==> src/rtl/ltc2600_pkg.sv <==
// Shared types and constants for the LTC2600 command queue.
package ltc2600_pkg;

  localparam int unsigned CMD_W          = 4;
  localparam int unsigned ADDR_W         = 4;
  localparam int unsigned DEFAULT_DATA_W = 16;

  localparam logic [CMD_W-1:0] CMD_WRITE_UPDATE_N = 4'b0011;
  localparam logic [CMD_W-1:0] CMD_NOP            = 4'b1111;

  // Request word at the default DAC code width.
  typedef struct packed {
    logic [CMD_W-1:0]          command;
    logic [ADDR_W-1:0]         address;
    logic [DEFAULT_DATA_W-1:0] data;
  } cmd_t;

  typedef enum logic [1:0] {
    ST_IDLE,
    ST_LAUNCH,
    ST_WAIT,
    ST_GAP
  } state_e;

endpackage

==> src/rtl/ltc2600_cmd_fifo.sv <==
// Command FIFO: DEPTH-deep storage, wrapping pointers, synchronous flush.
// A push is refused when full, even if a pop happens in the same cycle.
module ltc2600_cmd_fifo
  import ltc2600_pkg::*;
#(
  parameter int unsigned DEPTH = 8,
  parameter int unsigned WIDTH = $bits(cmd_t)
) (
  input  logic                     clk,
  input  logic                     rstn,
  input  logic                     flush,
  input  logic                     push,
  input  logic                     pop,
  input  logic [WIDTH-1:0]         wdata,
  output logic [WIDTH-1:0]         rdata,
  output logic                     full,
  output logic                     empty,
  output logic [$clog2(DEPTH):0]   count
);

  localparam int unsigned PTR_W = $clog2(DEPTH);
  localparam logic [PTR_W:0] FULL_CNT = (PTR_W+1)'(DEPTH);

  logic [WIDTH-1:0] mem_q [DEPTH];
  logic [WIDTH-1:0] mem_d [DEPTH];
  logic [PTR_W-1:0] wr_ptr_q, wr_ptr_d;
  logic [PTR_W-1:0] rd_ptr_q, rd_ptr_d;
  logic [PTR_W:0]   count_q, count_d;
  logic             push_ok, pop_ok;

  assign full  = (count_q == FULL_CNT);
  assign empty = (count_q == '0);
  assign count = count_q;
  assign rdata = mem_q[rd_ptr_q];

  // Next-state for storage, pointers and occupancy; flush overrides any push.
  always_comb begin
    mem_d    = mem_q;
    wr_ptr_d = wr_ptr_q;
    rd_ptr_d = rd_ptr_q;
    count_d  = count_q;
    push_ok  = push && !full;
    pop_ok   = pop && !empty;
    if (flush) begin
      wr_ptr_d = '0;
      rd_ptr_d = '0;
      count_d  = '0;
    end else begin
      if (push_ok) begin
        mem_d[wr_ptr_q] = wdata;
        wr_ptr_d        = wr_ptr_q + PTR_W'(1);
      end
      if (pop_ok) begin
        rd_ptr_d = rd_ptr_q + PTR_W'(1);
      end
      count_d = count_q + (PTR_W+1)'(push_ok) - (PTR_W+1)'(pop_ok);
    end
  end

  // Storage array needs no reset; validity is tracked by the pointers.
  always_ff @(posedge clk) begin
    mem_q <= mem_d;
  end

  // Pointer and occupancy registers.
  always_ff @(posedge clk or negedge rstn) begin
    if (!rstn) begin
      wr_ptr_q <= '0;
      rd_ptr_q <= '0;
      count_q  <= '0;
    end else begin
      wr_ptr_q <= wr_ptr_d;
      rd_ptr_q <= rd_ptr_d;
      count_q  <= count_d;
    end
  end

endmodule

==> src/rtl/ltc2600_cmd_queue.sv <==
// LTC2600 command queue: buffers DAC requests and launches them one at a
// time to the SPI writer (IDLE -> LAUNCH -> WAIT -> GAP -> IDLE).
// Define LTC2600_CMD_TIMEOUT_EN to enable the WAIT timeout and timeout_err.
module ltc2600_cmd_queue
  import ltc2600_pkg::*;
#(
  parameter int unsigned DEPTH          = 8,
  parameter int unsigned DATA_WIDTH     = 16,
  parameter int unsigned TIMEOUT_CYCLES = 4096
) (
  input  logic                       clk,
  input  logic                       rstn,
  input  logic                       in_valid,
  output logic                       in_ready,
  input  logic [3:0]                 in_command,
  input  logic [3:0]                 in_address,
  input  logic [DATA_WIDTH-1:0]      in_data,
  output logic                       send_new_cmd,
  output logic [3:0]                 command,
  output logic [3:0]                 address,
  output logic [DATA_WIDTH-1:0]      data,
  input  logic                       write_complete,
  input  logic                       flush,
  input  logic                       err_clear,
  output logic                       busy,
  output logic [$clog2(DEPTH):0]     fifo_count,
  output logic                       timeout_err
);

  localparam int unsigned WORD_W = CMD_W + ADDR_W + DATA_WIDTH;

  logic [WORD_W-1:0]     fifo_rdata;
  logic                  fifo_full, fifo_empty, fifo_pop;
  state_e                state_q, state_d;
  logic                  send_q, send_d;
  logic [3:0]            command_q, command_d;
  logic [3:0]            address_q, address_d;
  logic [DATA_WIDTH-1:0] data_q, data_d;
  logic                  wc_prev_q, wc_prev_d;
  logic                  gap_q, gap_d;
  logic                  wc_rise;

  ltc2600_cmd_fifo #(
    .DEPTH (DEPTH),
    .WIDTH (WORD_W)
  ) u_fifo (
    .clk   (clk),
    .rstn  (rstn),
    .flush (flush),
    .push  (in_valid),
    .pop   (fifo_pop),
    .wdata ({in_command, in_address, in_data}),
    .rdata (fifo_rdata),
    .full  (fifo_full),
    .empty (fifo_empty),
    .count (fifo_count)
  );

  assign in_ready     = !fifo_full;
  assign fifo_pop     = (state_q == ST_IDLE) && !fifo_empty;
  assign wc_rise      = write_complete && !wc_prev_q;
  assign busy         = (state_q != ST_IDLE) || !fifo_empty;
  assign send_new_cmd = send_q;
  assign command      = command_q;
  assign address      = address_q;
  assign data         = data_q;

`ifdef LTC2600_CMD_TIMEOUT_EN
  localparam int unsigned TMO_W = $clog2(TIMEOUT_CYCLES + 1);
  localparam logic [TMO_W-1:0] TMO_LAST = TMO_W'(TIMEOUT_CYCLES - 1);
  logic [TMO_W-1:0] tmo_cnt_q, tmo_cnt_d;
  logic             timeout_err_q, timeout_err_d;
  logic             tmo_hit;
  assign timeout_err = timeout_err_q;
`else
  logic unused_cfg;
  assign unused_cfg  = ^{err_clear, 32'(TIMEOUT_CYCLES)};
  assign timeout_err = 1'b0;
`endif

  // Launch FSM next-state; output word registers load only on a pop.
  always_comb begin
    state_d   = state_q;
    send_d    = 1'b0;
    command_d = command_q;
    address_d = address_q;
    data_d    = data_q;
    wc_prev_d = write_complete;
    gap_d     = gap_q;
`ifdef LTC2600_CMD_TIMEOUT_EN
    tmo_cnt_d     = tmo_cnt_q;
    tmo_hit       = 1'b0;
`endif
    case (state_q)
      ST_IDLE: begin
        if (!fifo_empty) begin
          {command_d, address_d, data_d} = fifo_rdata;
          send_d  = 1'b1;
          state_d = ST_LAUNCH;
        end
      end
      ST_LAUNCH: begin
        state_d = ST_WAIT;
`ifdef LTC2600_CMD_TIMEOUT_EN
        tmo_cnt_d = '0;
`endif
      end
      ST_WAIT: begin
        if (wc_rise) begin
          state_d = ST_GAP;
          gap_d   = 1'b0;
        end
`ifdef LTC2600_CMD_TIMEOUT_EN
        else if (tmo_cnt_q == TMO_LAST) begin
          tmo_hit = 1'b1;
          state_d = ST_GAP;
          gap_d   = 1'b0;
        end else begin
          tmo_cnt_d = tmo_cnt_q + TMO_W'(1);
        end
`endif
      end
      ST_GAP: begin
        if (gap_q) state_d = ST_IDLE;
        else       gap_d   = 1'b1;
      end
      default: state_d = ST_IDLE;
    endcase
`ifdef LTC2600_CMD_TIMEOUT_EN
    // A new timeout in the same cycle as err_clear keeps the flag set.
    timeout_err_d = timeout_err_q;
    if (err_clear) timeout_err_d = 1'b0;
    if (tmo_hit)   timeout_err_d = 1'b1;
`endif
  end

  // FSM state and registered outputs.
  always_ff @(posedge clk or negedge rstn) begin
    if (!rstn) begin
      state_q   <= ST_IDLE;
      send_q    <= 1'b0;
      command_q <= '0;
      address_q <= '0;
      data_q    <= '0;
      wc_prev_q <= 1'b0;
      gap_q     <= 1'b0;
`ifdef LTC2600_CMD_TIMEOUT_EN
      tmo_cnt_q     <= '0;
      timeout_err_q <= 1'b0;
`endif
    end else begin
      state_q   <= state_d;
      send_q    <= send_d;
      command_q <= command_d;
      address_q <= address_d;
      data_q    <= data_d;
      wc_prev_q <= wc_prev_d;
      gap_q     <= gap_d;
`ifdef LTC2600_CMD_TIMEOUT_EN
      tmo_cnt_q     <= tmo_cnt_d;
      timeout_err_q <= timeout_err_d;
`endif
    end
  end

endmodule
==> config.mk <==
export PLATFORM = asap7
export DESIGN_NAME = ltc2600_cmd_queue
export DESIGN_NICKNAME = d
export VERILOG_FILES = /design/src/rtl/ltc2600_pkg.sv /design/src/rtl/ltc2600_cmd_fifo.sv /design/src/rtl/ltc2600_cmd_queue.sv
export SDC_FILE = /design/constraint.sdc
export NUM_CORES = 1
export LEC_CHECK = 0
export ABC_AREA = 0
export BUFFER_PORTS_ARGS = -buffer_cell BUFx2_ASAP7_75t_R
export CAP_MARGIN = 20
export CORE_ASPECT_RATIO = 1.25
export CORE_MARGIN = 1.5
export CORE_UTILIZATION = 35
export CORNER = BC
export CTS_CLUSTER_SIZE = 30
export DETAILED_ROUTE_END_ITERATION = 7
export PLACE_DENSITY = 0.56
export SYNTH_ARGS = -nofsm -noshare
export SYNTH_HDL_FRONTEND = slang
export SYNTH_SLANG_ARGS = --single-unit
==> constraint.sdc <==
# times in ps, capacitances in fF
create_clock -name clk -period 350 [get_ports clk]
set_input_delay 70 -clock clk [delete_from_list [all_inputs] [get_ports clk]]
set_output_delay 70 -clock clk [all_outputs]
set_load 2 [all_outputs]
## Word level (Yosys, flattened, before mapping)

Index checks and enable logic that the tools add are counted.

| cells by class | value |
|---|---|
| bitwise logic cells | 4 |
| equality and inequality tests | 7 |
| $add $sub $neg | 4 |
| magnitude comparators | 3 |
| div/mod/pow operators | 0 |
| shifts and indexed selects | 0 |
| reduce and logical (&&, ||, !) cells | 19 |
| muxes and demuxes | 19 |
| multiply operators | 0 |

Operators by type and width:

| cell | number |
|---|---|
| $bwmux W192 | 1 |
| $bmux W24 S3 | 1 |
| $demux W24 S3 | 1 |
| $mux W24 | 3 |
| $mux W3 | 4 |
| $ge A4 B4 Y1 const B | 2 |
| $not A3 Y4 | 2 |
| $pmux W2 S4 | 1 |
| $reduce_bool A2 Y1 | 4 |
| $add A3 B1 Y3 const B | 2 |
| $mux W2 | 3 |
| $ne A2 B2 Y1 const B | 3 |
| $reduce_and A2 Y1 | 3 |
| $logic_and A1 B1 Y1 | 5 |
| $add A4 B1 Y4 | 1 |
| $eq A2 B2 Y1 const B | 2 |
| $eq A4 B4 Y1 const B | 1 |
| $logic_not A4 Y1 | 1 |
| $lt A4 B1 Y1 const B | 1 |
| $mux W4 | 1 |
| $sub A4 B1 Y4 | 1 |
| $logic_not A1 Y1 | 3 |
| $mux W1 | 3 |
| $reduce_and A3 Y1 | 1 |
| 5 further kinds | 6 |

| word-level totals | value |
|---|---|
| RAM bits | 0 |
| bits in latches | 0 |
| bits in registers | 231 |
| memories kept | 0 |
| word-level logic and storage cells | 74 |
| ROM bits | 0 |
| input bits | 30 |

## Longest topological paths before layout

Gate-level depths: netlist (run 1).

| logic depth | value |
|---|---|
| depth after elaboration | 6 |
| gate-level depth with buffers | 8 |
| depth with buffers taken out | 7 |

## Modules after synthesis

Synthesis (run 1) repeated with hierarchy kept, for this count alone.

| second synthesis, totals | value |
|---|---|
| cell total of the unflattened synthesis | 1369 |
| area total of the unflattened synthesis | 171.782 µm² |

By module, submodules not included:

| module | area each (µm²) | times used | sequential area each (µm²) | cells an instance |
|---|---|---|---|---|
| ltc2600_cmd_fifo | 152.959 | 1 | 59.778 | 1243 |
| ltc2600_cmd_queue | 18.823 | 1 | 10.993 | 126 |

## Least setup slack after synthesis (run 1)

Ideal clock, no wire load.

| timing path | value |
|---|---|
| kind | reg-to-reg |
| from | reg u_fifo.count_q[1] (netlist: u_fifo.count[1]) |
| to | reg u_fifo.count_q[2] (netlist: u_fifo.count[2]) |
| data arrival time | 210.9 ps |
| data required time | 335.4 ps |
| buffers on the path | 0 |
| cell stages (with the launch flop) | 8 |
| period minus slack after synthesis | 225.6 ps |
| setup time | 14.6 ps |
| path slack | 124.4 ps |
| path through | DFFASRHQNx1 -> AND3x2 -> AO21x2 -> NOR2x1 -> FAx1 -> XNOR2x2 -> XNOR2x2 -> AND2x2 |

| between the ends | value |
|---|---|
| word-level cells in the longest chain between the ends | 6 |
| elaborated cells between the ends (all ways) | 10 |

RTL lines:

| element | RTL line | text |
|---|---|---|
| start, declared | ltc2600_cmd_fifo.sv:28 | `logic [PTR_W:0] count_q, count_d;` |
| start signal, assigned | ltc2600_cmd_fifo.sv:74 | `count_q <= count_d;` |
| $eq A4 B4 Y1 / $logic_not A4 Y1 (equally long branches) | ltc2600_cmd_fifo.sv:31, ltc2600_cmd_fifo.sv:32 |  |
| $logic_not A1 Y1, on equally long branches | ltc2600_cmd_fifo.sv:42, ltc2600_cmd_fifo.sv:43, ltc2600_cmd_queue.sv:60 |  |
| $logic_and A1 B1 Y1, on equally long branches | ltc2600_cmd_fifo.sv:42, ltc2600_cmd_queue.sv:60 |  |
| $add A4 B1 Y4 / $logic_and A1 B1 Y1 (equally long branches) | ltc2600_cmd_fifo.sv:56, ltc2600_cmd_fifo.sv:43 |  |
| $sub A4 B1 Y4 * | ltc2600_cmd_fifo.sv:56 | `count_d = count_q + (PTR_W+1)'(push_ok) - (PTR_W+1)'(pop_ok);` |
| $mux W4 * | ltc2600_cmd_fifo.sv:44 | `if (flush) begin` |
| named net u_fifo.count_d[2] | ltc2600_cmd_fifo.sv:28 |  |

The timed path passes the listed nets; every way through them passes the cells marked *.
A chain may end at the register's enable or synchronous reset.

## Final worst setup path (run 1)

| timing path | value |
|---|---|
| from | reg u_fifo.count_q[1] (netlist: u_fifo.count[1]) |
| to | out busy |

| between the ends | value |
|---|---|
| word-level cells in the longest chain between the ends | 3 |

RTL lines:

| element | RTL line | text |
|---|---|---|
| $logic_not A4 Y1 | ltc2600_cmd_fifo.sv:32 | `assign empty = (count_q == '0);` |
| $logic_not A1 Y1 | ltc2600_cmd_queue.sv:62 | `assign busy = (state_q != ST_IDLE) \|\| !fifo_empty;` |
| $logic_or A1 B1 Y1 | ltc2600_cmd_queue.sv:62 |  |
| end, declared | ltc2600_cmd_queue.sv:25 | `output logic busy,` |

No other way between the ends.

==> reports/qor.yml, run 1 <==
outcome:
  status: "finished, final reports clean"
sta:
  fmax_ghz: 3.693
  hold_viol_final: 0
  rsz0062_at_grt: "false"
  final.setup.tns_ps: 0
  period_needed_ps: 270.7
  fin_crit_sh_pct: 77.36
  drv_slew: 0
  setup_slack_ps: 79.25
  slew_headroom_pct: 38.65
  finalSetupViolCount: 0
  clock_skew_ps: 5.521
  worst_pin_slew_ps: 196.3
worst_setup_path:
  crit-reg2reg-launch: "u_fifo.wr_ptr_q[1]$_DFFE_PN0P_"
  crit_buf_inv: 2
  crit_family: "flip-flops"
  cp_max_fo: 8
  startpoint_type: "register"
  cp_slowest_cell: "DFFASRHQNx1"
  critPathKind: "reg2out"
  max_stage_delay_ps: 64
  path_cells: "AND4x1 -> AND2x2 -> INVx1 -> BUFx2"
  crit_required_ps: 280
  worstSetupStartpoint: "u_fifo.count[1]$_DFF_PN0_"
  critPathArrivalTime_ps: 201
  end_kind: "output pin"
clock_network:
  ctsResizeCount: 0
  clk_latency_ps: 63
  h-tree-depth: 1
  cts_hold_buf: 0
  cts_buffers: 14
  cts_tree: "done"
  cts_setup_buffers: 0
  clockRootBuffer: "BUFx8"
  clk_pin_slew_ps: 14
  clockBufferDepth: 3
  clkSinkCount: 231
floorplanning:
  die_w_um: 22.54
  num_io_pins: 62
  num_rows: 90
  dieArea_um2: 618.1
  die_height_um: 27.42
  core-area_um2: 473.7
  initial_core_util_pct: 35.26
final_layout:
  multi_input_area_um2: 75.96
  diodes: 0
  ff_latch_area_um2: 70.77
  finalNonFillerCells: 1533
  final_nets: 1376
  n_fill_cell: 2366
  layout-drive-gt1-share_pct: 26.53
  syn_to_final_growth_pct: 5.648
  fin_util_pct: 37.25
power:
  p_comb_share_pct: 31.7
  seqPwrFrac_pct: 44.7
  power_frac_clock_pct: 23.5
  leakagePower_nw: 106.1
  p_switching_mw: 1.023
  internal_power_mw: 2.345
  ir_drop_uv: 5313
  power_density_mw_per_mm2: 19080
  power_switching_share_pct: 30.37
drt:
  routed_via_density: 7.590
  ant_nets: 0
  wirelength_um: 4043
  vias: 11636
  drc: 0
  wire_per_inst_um: 2.637
  drtPass1Iterations: 6
  drtIter0Drc: 240
grt:
  gr-total-overflow: 0
  grt_max_degree: 99
  track_usage_pct: 7.639
  grt_pass1_vias: 10439
  grt_first_pass_wirelength_um: 5998
logic_synthesis:
  synth_area_per_cell_um2: 0.1262
  synth.distinct_cells: 37
  synth-main-ff-cell: "DFFHQNx1"
  synth_area_um2: 167.0
  synth_cells: 1324
  yosysSeqAreaShare_pct: 42.37
  ys_warn_count: 1
  synth-seq-cells: 231
  synthArstFlopShare_pct: 16.88
placed_design:
  io_buffers: 59
  preCtsSetupSlack_ps: 97.85
  gp_congestion: 0.5431
  dp_hpwl_um: 2232
  dp.cells: 1509
min_path:
  min_from: "write_complete"
  min_path_type: "in2reg"
flow_run:
  drv_cap: 0
-- cell usage in the layout (no fill, tap or decap), types with 2 or more instances in the layout --
cell / n
OR4x1: 98
AND2x2: 14
OA31x2: 24
BUFx12: 2
AO21x1: 146
OA21x2: 144
AND4x2: 4
DFFHQNx1: 192
OR2x2: 2
NAND2x1: 127
AOI21x1: 4
BUFx8: 3
OR3x1: 5
DFFASRHQNx1: 39
AND3x1: 6
AND4x1: 98
OA211x2: 48
TIEHIx1: 39
INVx1: 226
INVx2: 2
BUFx6f: 7
OAI21x1: 4
BUFx2: 61
OR3x2: 3
BUFx16f: 12
XNOR2x2: 5
BUFx4f: 3
NOR2x1: 5
BUFx3: 18
-- cells by family (layout without fill, tap and decap cells) --
group / count (synthesis) / after routing / synth area share, %
buffers and inverters: 346 / 337 / 12.10
XOR/XNOR: 6 / 6 / 0.5761
flip-flops: 231 / 231 / 42.37
adder cells (fa/ha/maj): 1 / 1 / 0.1222
other: 2 / 40 / 0.05237
AND/OR/NAND/NOR: 365 / 365 / 20.99
AO/OA/AOI/OAI: 373 / 373 / 23.79
-- sequential cells by signal, indices dropped and copies added (netlist names) --
register,cells
u_fifo.mem_q,192
command,4
address,4
u_fifo.wr_ptr_q,3
state_q,2
u_fifo.count,4
u_fifo.rd_ptr_q,3
data,16
gap_q,1
wc_prev_q,1
send_new_cmd,1
-- power by group through the flow --
stage	registers [mW]	logic, mW	clock network [mW]
floorplan	1.51	0.950	0
global route	1.52	1.12	0.830
detailed placement	1.54	1.07	0
CTS	1.51	1.07	0.801
finish	1.51	1.07	0.793
global placement	1.54	1.07	0
-- synthesized netlist by cell type, types with 2 or more instances --
master | n | area [um^2]
AND2x2 | 14 | 1.225
AND3x1 | 6 | 0.5249
AND4x1 | 98 | 10.00
AND4x2 | 4 | 0.4666
AO21x1 | 146 | 12.77
AOI21x1 | 4 | 0.4666
BUFx12f | 2 | 0.5249
BUFx2 | 71 | 5.176
BUFx3 | 33 | 2.887
BUFx4f | 2 | 0.2333
BUFx6f | 9 | 1.312
DFFASRHQNx1 | 39 | 14.78
DFFHQNx1 | 192 | 55.99
INVx1 | 226 | 9.885
INVx2 | 2 | 0.1166
NAND2x1 | 127 | 11.11
NOR2x1 | 5 | 0.4374
OA211x2 | 48 | 5.599
OA21x2 | 144 | 14.70
OA31x2 | 24 | 5.249
OAI21x1 | 4 | 0.4666
OR2x2 | 2 | 0.1750
OR3x1 | 5 | 0.4374
OR3x2 | 3 | 0.3062
OR4x1 | 98 | 10.00
XNOR2x2 | 5 | 0.8019
-- layout make-up --
class | count | share of cell area, %
multi-input combinational | 745 | 43.05
clock inverter | 2 | 0.2396
timing repair buffer | 84 | 3.908
tie | 40 | 0.9915
tap | 180 | 2.974
inverter | 229 | 5.709
sequential | 231 | 40.11
clock buffer | 22 | 3.024
-- worst paths after layout --
| check | endpoint | slack, ps | depth (start not counted) |
|---|---|---|---|
| worst max-delay path | busy | 79 | 4 |
| worst min-delay path | wc_prev_q$_DFF_PN0_ | 8 | 1 |
| worst max register to register | u_fifo.mem_q[33]$_DFFE_PP_ | 95 | 4 |
| worst min register to register | u_fifo.mem_q[156]$_DFFE_PP_ | 35 | 1 |
| max in group asynchronous | wc_prev_q$_DFF_PN0_ | 272 | 1 |
| min in group asynchronous | data[14]$_DFFE_PN0P_ | 25 | 1 |
-- layer usage --
metal / wire (um) / track usage [%] / up-vias
M3: 2118 / 16.91 / 508
M2: 1593 / 17.26 / 6565
M6: 0 / 0 / 0
M4: 247 / 1.145 / 67
M5: 85 / 1.362 / 0
M1: - / - / 4496
M7: 0 / 0 / -
-- worst reg2reg max path, stage delays in order (launching register included) --
cell and delay (ps):
DFFASRHQNx1 66, OR2x2 59, OR3x1 60, BUFx3 39, AO21x1 25
-- metrics by stage --
step	instance area [um^2]	hold slack (ps)	power [mW]
CTS	176.5	5.116	3.387
global placement	170.7	35.14	2.607
global route	176.5	3.499	3.472
finish	176.5	8.070	3.368
detailed placement	170.7	35.33	2.610
floorplan	168.7	34.28	2.456
Note: power is estimated with default switching activity, not from simulation.
==> run 2: changes to the inputs <==
- PLACE_DENSITY: 0.56 -> 0.57
- clock period: 350 -> 240 ps (I/O delays scaled with it)
==> run 2 against run 1 <==
Setup slack got worse by 72 ps. Clock-buffer cell count fell by 2. Register-to-register slack got worse by 71 ps. Clock skew rose by 0.46 ps.
==> reports/qor.yml, run 2 (synthesized netlist as in run 1, its figures left out) <==
final_layout:
  layout-drive-gt1-share_pct: 28.44  # +1.9 points
  largest-register: "u_fifo.mem_q"
  final_common_cell: "INVx1"
  finalInstanceArea_um2: 180.5  # +2.3%
  n_fill_cell: 2325  # -1.7%
  final_cell_mix: "INVx1 (226), DFFHQNx1 (192), AO21x1 (146)"
  final_nets: 1412  # +2.6%
  largest_reg_flops: 192  # unchanged
  syn_to_final_growth_pct: 8.092
  diodes: 0  # unchanged
  fin_util_pct: 38.11  # +0.86 points
drt:
  vias: 11923  # +2.5%
  routed_via_density: 7.599  # +0.12%
  drtPass1Iterations: 3  # -3
  drc: 0  # unchanged
  wirelength_um: 4066  # +0.57%
  wire_per_inst_um: 2.591  # -1.7%
  ant_nets: 0  # unchanged
  drtIter0Drc: 294  # +23%
grt:
  track_usage_pct: 7.679  # +0.039 points
  use_m4_pct: 0.8888  # -0.26 points
  grtUsagem2_pct: 17.41  # +0.15 points
  grt_busiest_layer: "M2"
  grt_pass1_vias: 10791  # +3.4%
  grt_first_pass_wirelength_um: 6073  # +1.3%
  grt_max_degree: 57  # -42%
  gr-total-overflow: 0  # unchanged
  globalRoutem3Util_pct: 17.18  # +0.27 points
power:
  power_density_mw_per_mm2: 27850  # +46%
  leakagePower_nw: 111.1  # +4.7%
  power_mw: 5.028  # +49%
  ir_drop_uv: 7286  # +37%
floorplanning:
  num_io_pins: 62  # unchanged
  initial_core_util_pct: 35.26  # unchanged
  die_height_um: 27.42  # unchanged
  num_rows: 90  # unchanged
  core-area_um2: 473.7  # unchanged
  die_w_um: 22.54  # unchanged
  dieArea_um2: 618.1  # unchanged
outcome:
  status: "finished, final reports clean"
placed_design:
  gp_congestion: 0.5464  # +0.61%
  dpl-instance-area_um2: 173.6  # +1.7%
  io_buffers: 59  # unchanged
  dp_hpwl_um: 2436  # +9.1%
min_path:
  min_path_type: "in2async"
sta:
  finalSetupViolCount: 0  # unchanged
  clock_skew_ps: 5.976  # +0.4551 ps
  slew_headroom_pct: 47.82  # +9.2 points
  hold_ws_ps: 8.295  # +0.2251 ps
  worst_pin_slew_ps: 167.0  # -29.35 ps
  period_needed_ps: 232.6
  hold_viol_final: 0  # unchanged
  fmax_ghz: 4.299
  fin_crit_sh_pct: 96.91
  drv_slew: 0  # unchanged
worst_setup_path:
  cp_slowest_cell: "DFFASRHQNx1"
  cp_max_fo: 7  # -1
  critPathKind: "reg2out"
  end_kind: "output pin"
  path_cells: "AND2x2 -> AND2x2 -> INVx1 -> BUFx2"
  critPathArrivalTime_ps: 185  # -16 ps
  max_stage_delay_ps: 60  # -4 ps
  cpMostUsedCell: "AND2x2"
  startpoint_type: "register"
  crit_required_ps: 192  # -88 ps
clock_network:
  clockBufferDepth: 3  # unchanged
  cts_buffers: 14  # unchanged
  clockRootBuffer: "BUFx8"
  h-tree-depth: 1  # unchanged
  cts_tree: "done"
  ctsResizeCount: 0  # unchanged
  clk_latency_ps: 63  # about the same
  clk_pin_slew_ps: 15  # about the same
  clkSinkCount: 231  # unchanged
flow_run:
  drv_cap: 0  # unchanged
## run 2: routing by layer
metal,wire (um),share of wire [%],vias up
M2,1590,39,6756
M7,0,0,-
M5,82,2.0,0
M1,-,-,4568
M4,236,5.8,61
M3,2158,53,538
M6,0,0,0
## run 2: critical path: cells and delay by family, from the launching register on
family	cells	cell delay (ps)
flops	1	60
simple gates	2	41
buf+inv	2	20
## run 2: timing repair
item | CTS | global route
hold buffers | 2 | 0
pin swaps | 0 | 0
setup buffers | 1 | 7
endpoints found under the hold margin | 1 | 0
endpoints found under the setup margin | 1 | 1
## run 2: layout make-up
| cell class | count | area (um^2) | share of cell area, % |
|---|---|---|---|
| repair buffers | 120 | 10.60 | 5.871 |
| clock inverters | 4 | 0.5249 | 0.2907 |
| clock buffers | 20 | 5.613 | 3.109 |
| tie cells | 40 | 1.750 | 0.9691 |
| flip-flops and latches | 231 | 70.77 | 39.20 |
| well taps | 180 | 5.249 | 2.907 |
| multi-input cells | 745 | 75.96 | 42.07 |
| inverters | 229 | 10.07 | 5.580 |
## run 2: metrics by stage
step	cells	setup TNS [ps]	setup slack, ps
2_1_floorplan	1362	0	14.44
3_3_place_gp	1535	0	25.06
3_5_place_dp	1535	0	24.68
4_1_cts	1562	0	0.7463
5_1_grt	1569	-0.4299	-0.4299
6_report	1569	0	7.413
## run 2: final timing paths
kind	start	endpoint	slack, ps	cells after the start
worst max register to register	state_q[1]$_DFFE_PN0P_	data[11]$_DFFE_PN0P_	24	5
min in group clk	write_complete	wc_prev_q$_DFF_PN0_	9	3
worst max-delay path	state_q[1]$_DFFE_PN0P_	busy	7	4
worst min register to register	u_fifo.mem_q[156]$_DFFE_PP_	u_fifo.mem_q[156]$_DFFE_PP_	36	1
max in group asynchronous	rstn	data[7]$_DFFE_PN0P_	190	1
worst min-delay path	rstn	wc_prev_q$_DFF_PN0_	8	1
## run 2: where the power goes
group / internal (mW) / switching (mW)
Sequential: 1.98 / 0.207
Clock: 0.665 / 0.542
Combinational: 0.876 / 0.761
Total: 3.52 / 1.51
==> run 3: changes to the inputs <==
- CORE_MARGIN: 1.5 -> 0.5
- CTS_CLUSTER_DIAMETER: default -> 8
==> run 3 against run 2 <==
Wire length rose by 0.57%. First-iteration DRC count decreased by 32%. Global-route usage grew 1.6 points. Critical path depth up 1. Non-clock buffer count is the same. Cell area hardly changed. Clock-buffer cell count is 1 lower. Die area is 16% lower. Critical path type unchanged.
==> reports/qor.yml, run 3 (synthesized netlist as in run 1, its figures left out) <==
outcome:
  status: "finished, final reports clean"
final_layout:
  fin_util_pct: 38.14  # about the same
  syn_to_final_growth_pct: 8.179  # about the same
  layout-drive-gt1-share_pct: 28.44  # unchanged
  final_cell_mix: "INVx1 (226), DFFHQNx1 (192), AO21x1 (146)"
  final_nets: 1412  # unchanged
  largest-register: "u_fifo.mem_q"
  final_common_cell: "INVx1"
  diodes: 0  # unchanged
  largest_reg_flops: 192  # unchanged
  finalInstanceArea_um2: 180.7  # about the same
clock_network:
  clk_pin_slew_ps: 14  # about the same
  clockRootBuffer: "BUFx8"
  cts_buffers: 14  # unchanged
  cts_tree: "done"
  clockBufferDepth: 3  # unchanged
  clkSinkCount: 231  # unchanged
  h-tree-depth: 1  # unchanged
  clk_latency_ps: 63  # about the same
sta:
  slew_headroom_pct: 70.31  # +22 points
  worst_pin_slew_ps: 95.02  # -71.95 ps
  setup_slack_ps: 5.420  # -1.992 ps
  final.setup.tns_ps: 0  # unchanged
  clock_skew_ps: 5.678  # -0.2982 ps
  period_needed_ps: 234.6  # +1.992 ps
  hold_viol_final: 0  # unchanged
  fmax_ghz: 4.263  # -0.85%
  drv_slew: 0  # unchanged
  finalSetupViolCount: 0  # unchanged
  fin_crit_sh_pct: 97.74  # +0.83 points
power:
  seqPwrFrac_pct: 43.7  # +0.3 points
  ir_drop_uv: 7666  # +5.2%
  power_frac_clock_pct: 23.3  # -0.7 points
  power_switching_share_pct: 30.89  # +0.85 points
  leakagePower_nw: 110.9  # -0.23%
  p_switching_mw: 1.539  # +1.9%
  power_density_mw_per_mm2: 27570  # -1.0%
  internal_power_mw: 3.442  # -2.1%
  p_comb_share_pct: 33.0  # +0.4 points
grt:
  grt_first_pass_wirelength_um: 6043  # -0.49%
  grt_pass1_vias: 10625  # -1.5%
  track_usage_pct: 9.238  # +1.6 points
  gr-total-overflow: 0  # unchanged
  grt_max_degree: 62  # +8.8%
floorplanning:
  initial_core_util_pct: 35.26  # unchanged
  die_height_um: 25.42  # -7.3%
  num_rows: 90  # unchanged
  dieArea_um2: 522.2  # -16%
  core-area_um2: 473.7  # unchanged
  num_io_pins: 62  # unchanged
  die_w_um: 20.54  # -8.9%
drt:
  wl_m2_um: 1582  # -0.50%
  drc: 0  # unchanged
  drtIter0Drc: 201  # -32%
  vias: 11903  # -0.17%
  wirelength_um: 4089  # +0.57%
  routed_via_density: 7.586  # -0.17%
  wl_m3_um: 2154  # -0.19%
  wire_per_inst_um: 2.606  # +0.57%
  m4WireLength_um: 281  # +19%
  drtPass1Iterations: 4  # +1
  ant_nets: 0  # unchanged
worst_setup_path:
  crit_family: "flip-flops"
  max_stage_delay_ps: 44  # -16 ps
  startpoint_type: "register"
  critPathArrivalTime_ps: 187  # +2 ps
  cp_slowest_cell: "DFFASRHQNx1"
  end_kind: "output pin"
  crit_buf_inv: 3  # +1
  cp_max_fo: 4  # -3
  path_cells: "BUFx3 -> AND4x1 -> AND2x2 -> INVx1 -> BUFx2"
  crit-reg2reg-launch: "u_fifo.count[2]$_DFF_PN0_"
  critPathKind: "reg2out"
  crit_required_ps: 192  # about the same
  worstSetupStartpoint: "u_fifo.count[2]$_DFF_PN0_"
flow_run:
  drv_cap: 0  # unchanged
placed_design:
  dp_hpwl_um: 2349  # -3.6%
  dpl-instance-area_um2: 173.4  # -0.10%
  io_buffers: 59  # unchanged
  gp_congestion: 0.5448  # -0.29%
  preCtsSetupSlack_ps: 21.56  # -3.119 ps
min_path:
  min_path_type: "in2async"
## run 3: changes by cell type in the layout (fill, tap and decap cells not counted), sizes merged
| cell | change |
|---|---|
| CKINVDC | +2 |
| INV | -1 |
| BUF | -1 |
## run 3: power by group through the flow
stage / Combinational [mW] / Sequential [mW] / Clock [mW]
2_1_floorplan: 1.38 / 2.20 / 0
3_3_place_gp: 1.59 / 2.23 / 0
3_5_place_dp: 1.59 / 2.24 / 0
4_1_cts: 1.61 / 2.19 / 1.17
5_1_grt: 1.72 / 2.19 / 1.21
6_report: 1.64 / 2.18 / 1.16
## run 3: worst paths after layout
check                                               to  depth (start not counted)  slack, ps
setup / recovery                                  busy                          5          5
hold / removal                  send_new_cmd$_DFF_PN0_                          2        0.8
setup reg to reg                  data[11]$_DFFE_PN0P_                          6         16
hold reg to reg            u_fifo.mem_q[156]$_DFFE_PP_                          1         36
max in group asynchronous       address[0]$_DFFE_PN0P_                          3        184
min in group clk                   wc_prev_q$_DFF_PN0_                          3         11
## run 3: final cells by class
cell class / instances / area [um^2]
fill: 2330 / 293.0
multi-input combinational: 745 / 75.96
sequential: 231 / 70.77
timing repair buffer: 120 / 10.76
inverter: 229 / 10.07
tap: 180 / 5.249
clock buffer: 19 / 4.913
tie: 40 / 1.750
clock inverter: 5 / 1.210
## run 3: per-stage QoR
stage	instances	hold WS [ps]	power [mW]
after floorplan	1362	31.10	3.581
after global placement	1531	35.18	3.820
after detailed placement	1531	35.43	3.825
after CTS	1560	1.575	4.963
after global routing	1569	0.8855	5.123
final	1569	0.8301	4.981
## run 3: routing by layer
layer	vias to the layer above	share of wire, %	global-route usage, %
M1	4568	-	-
M2	6668	39	20.79
M3	603	53	20.89
M4	64	6.9	1.200
M5	0	1.7	1.478
M6	0	0	0
M7	-	0	0
## run 3: timing repair
action	CTS	global route
pin swaps	1	1
endpoints found under the hold margin	18	0
setup endpoints to repair	1	1
gates resized for setup	0	0
setup buffers	2	9
hold buffers	3	0
## run 3: worst register-to-register path: stages, from the launching register on
cell,delay [ps]
DFFASRHQNx1,44
BUFx3,18
AND4x1,26
BUFx3,16
OR2x2,22
BUFx6f,20
OA31x2,62
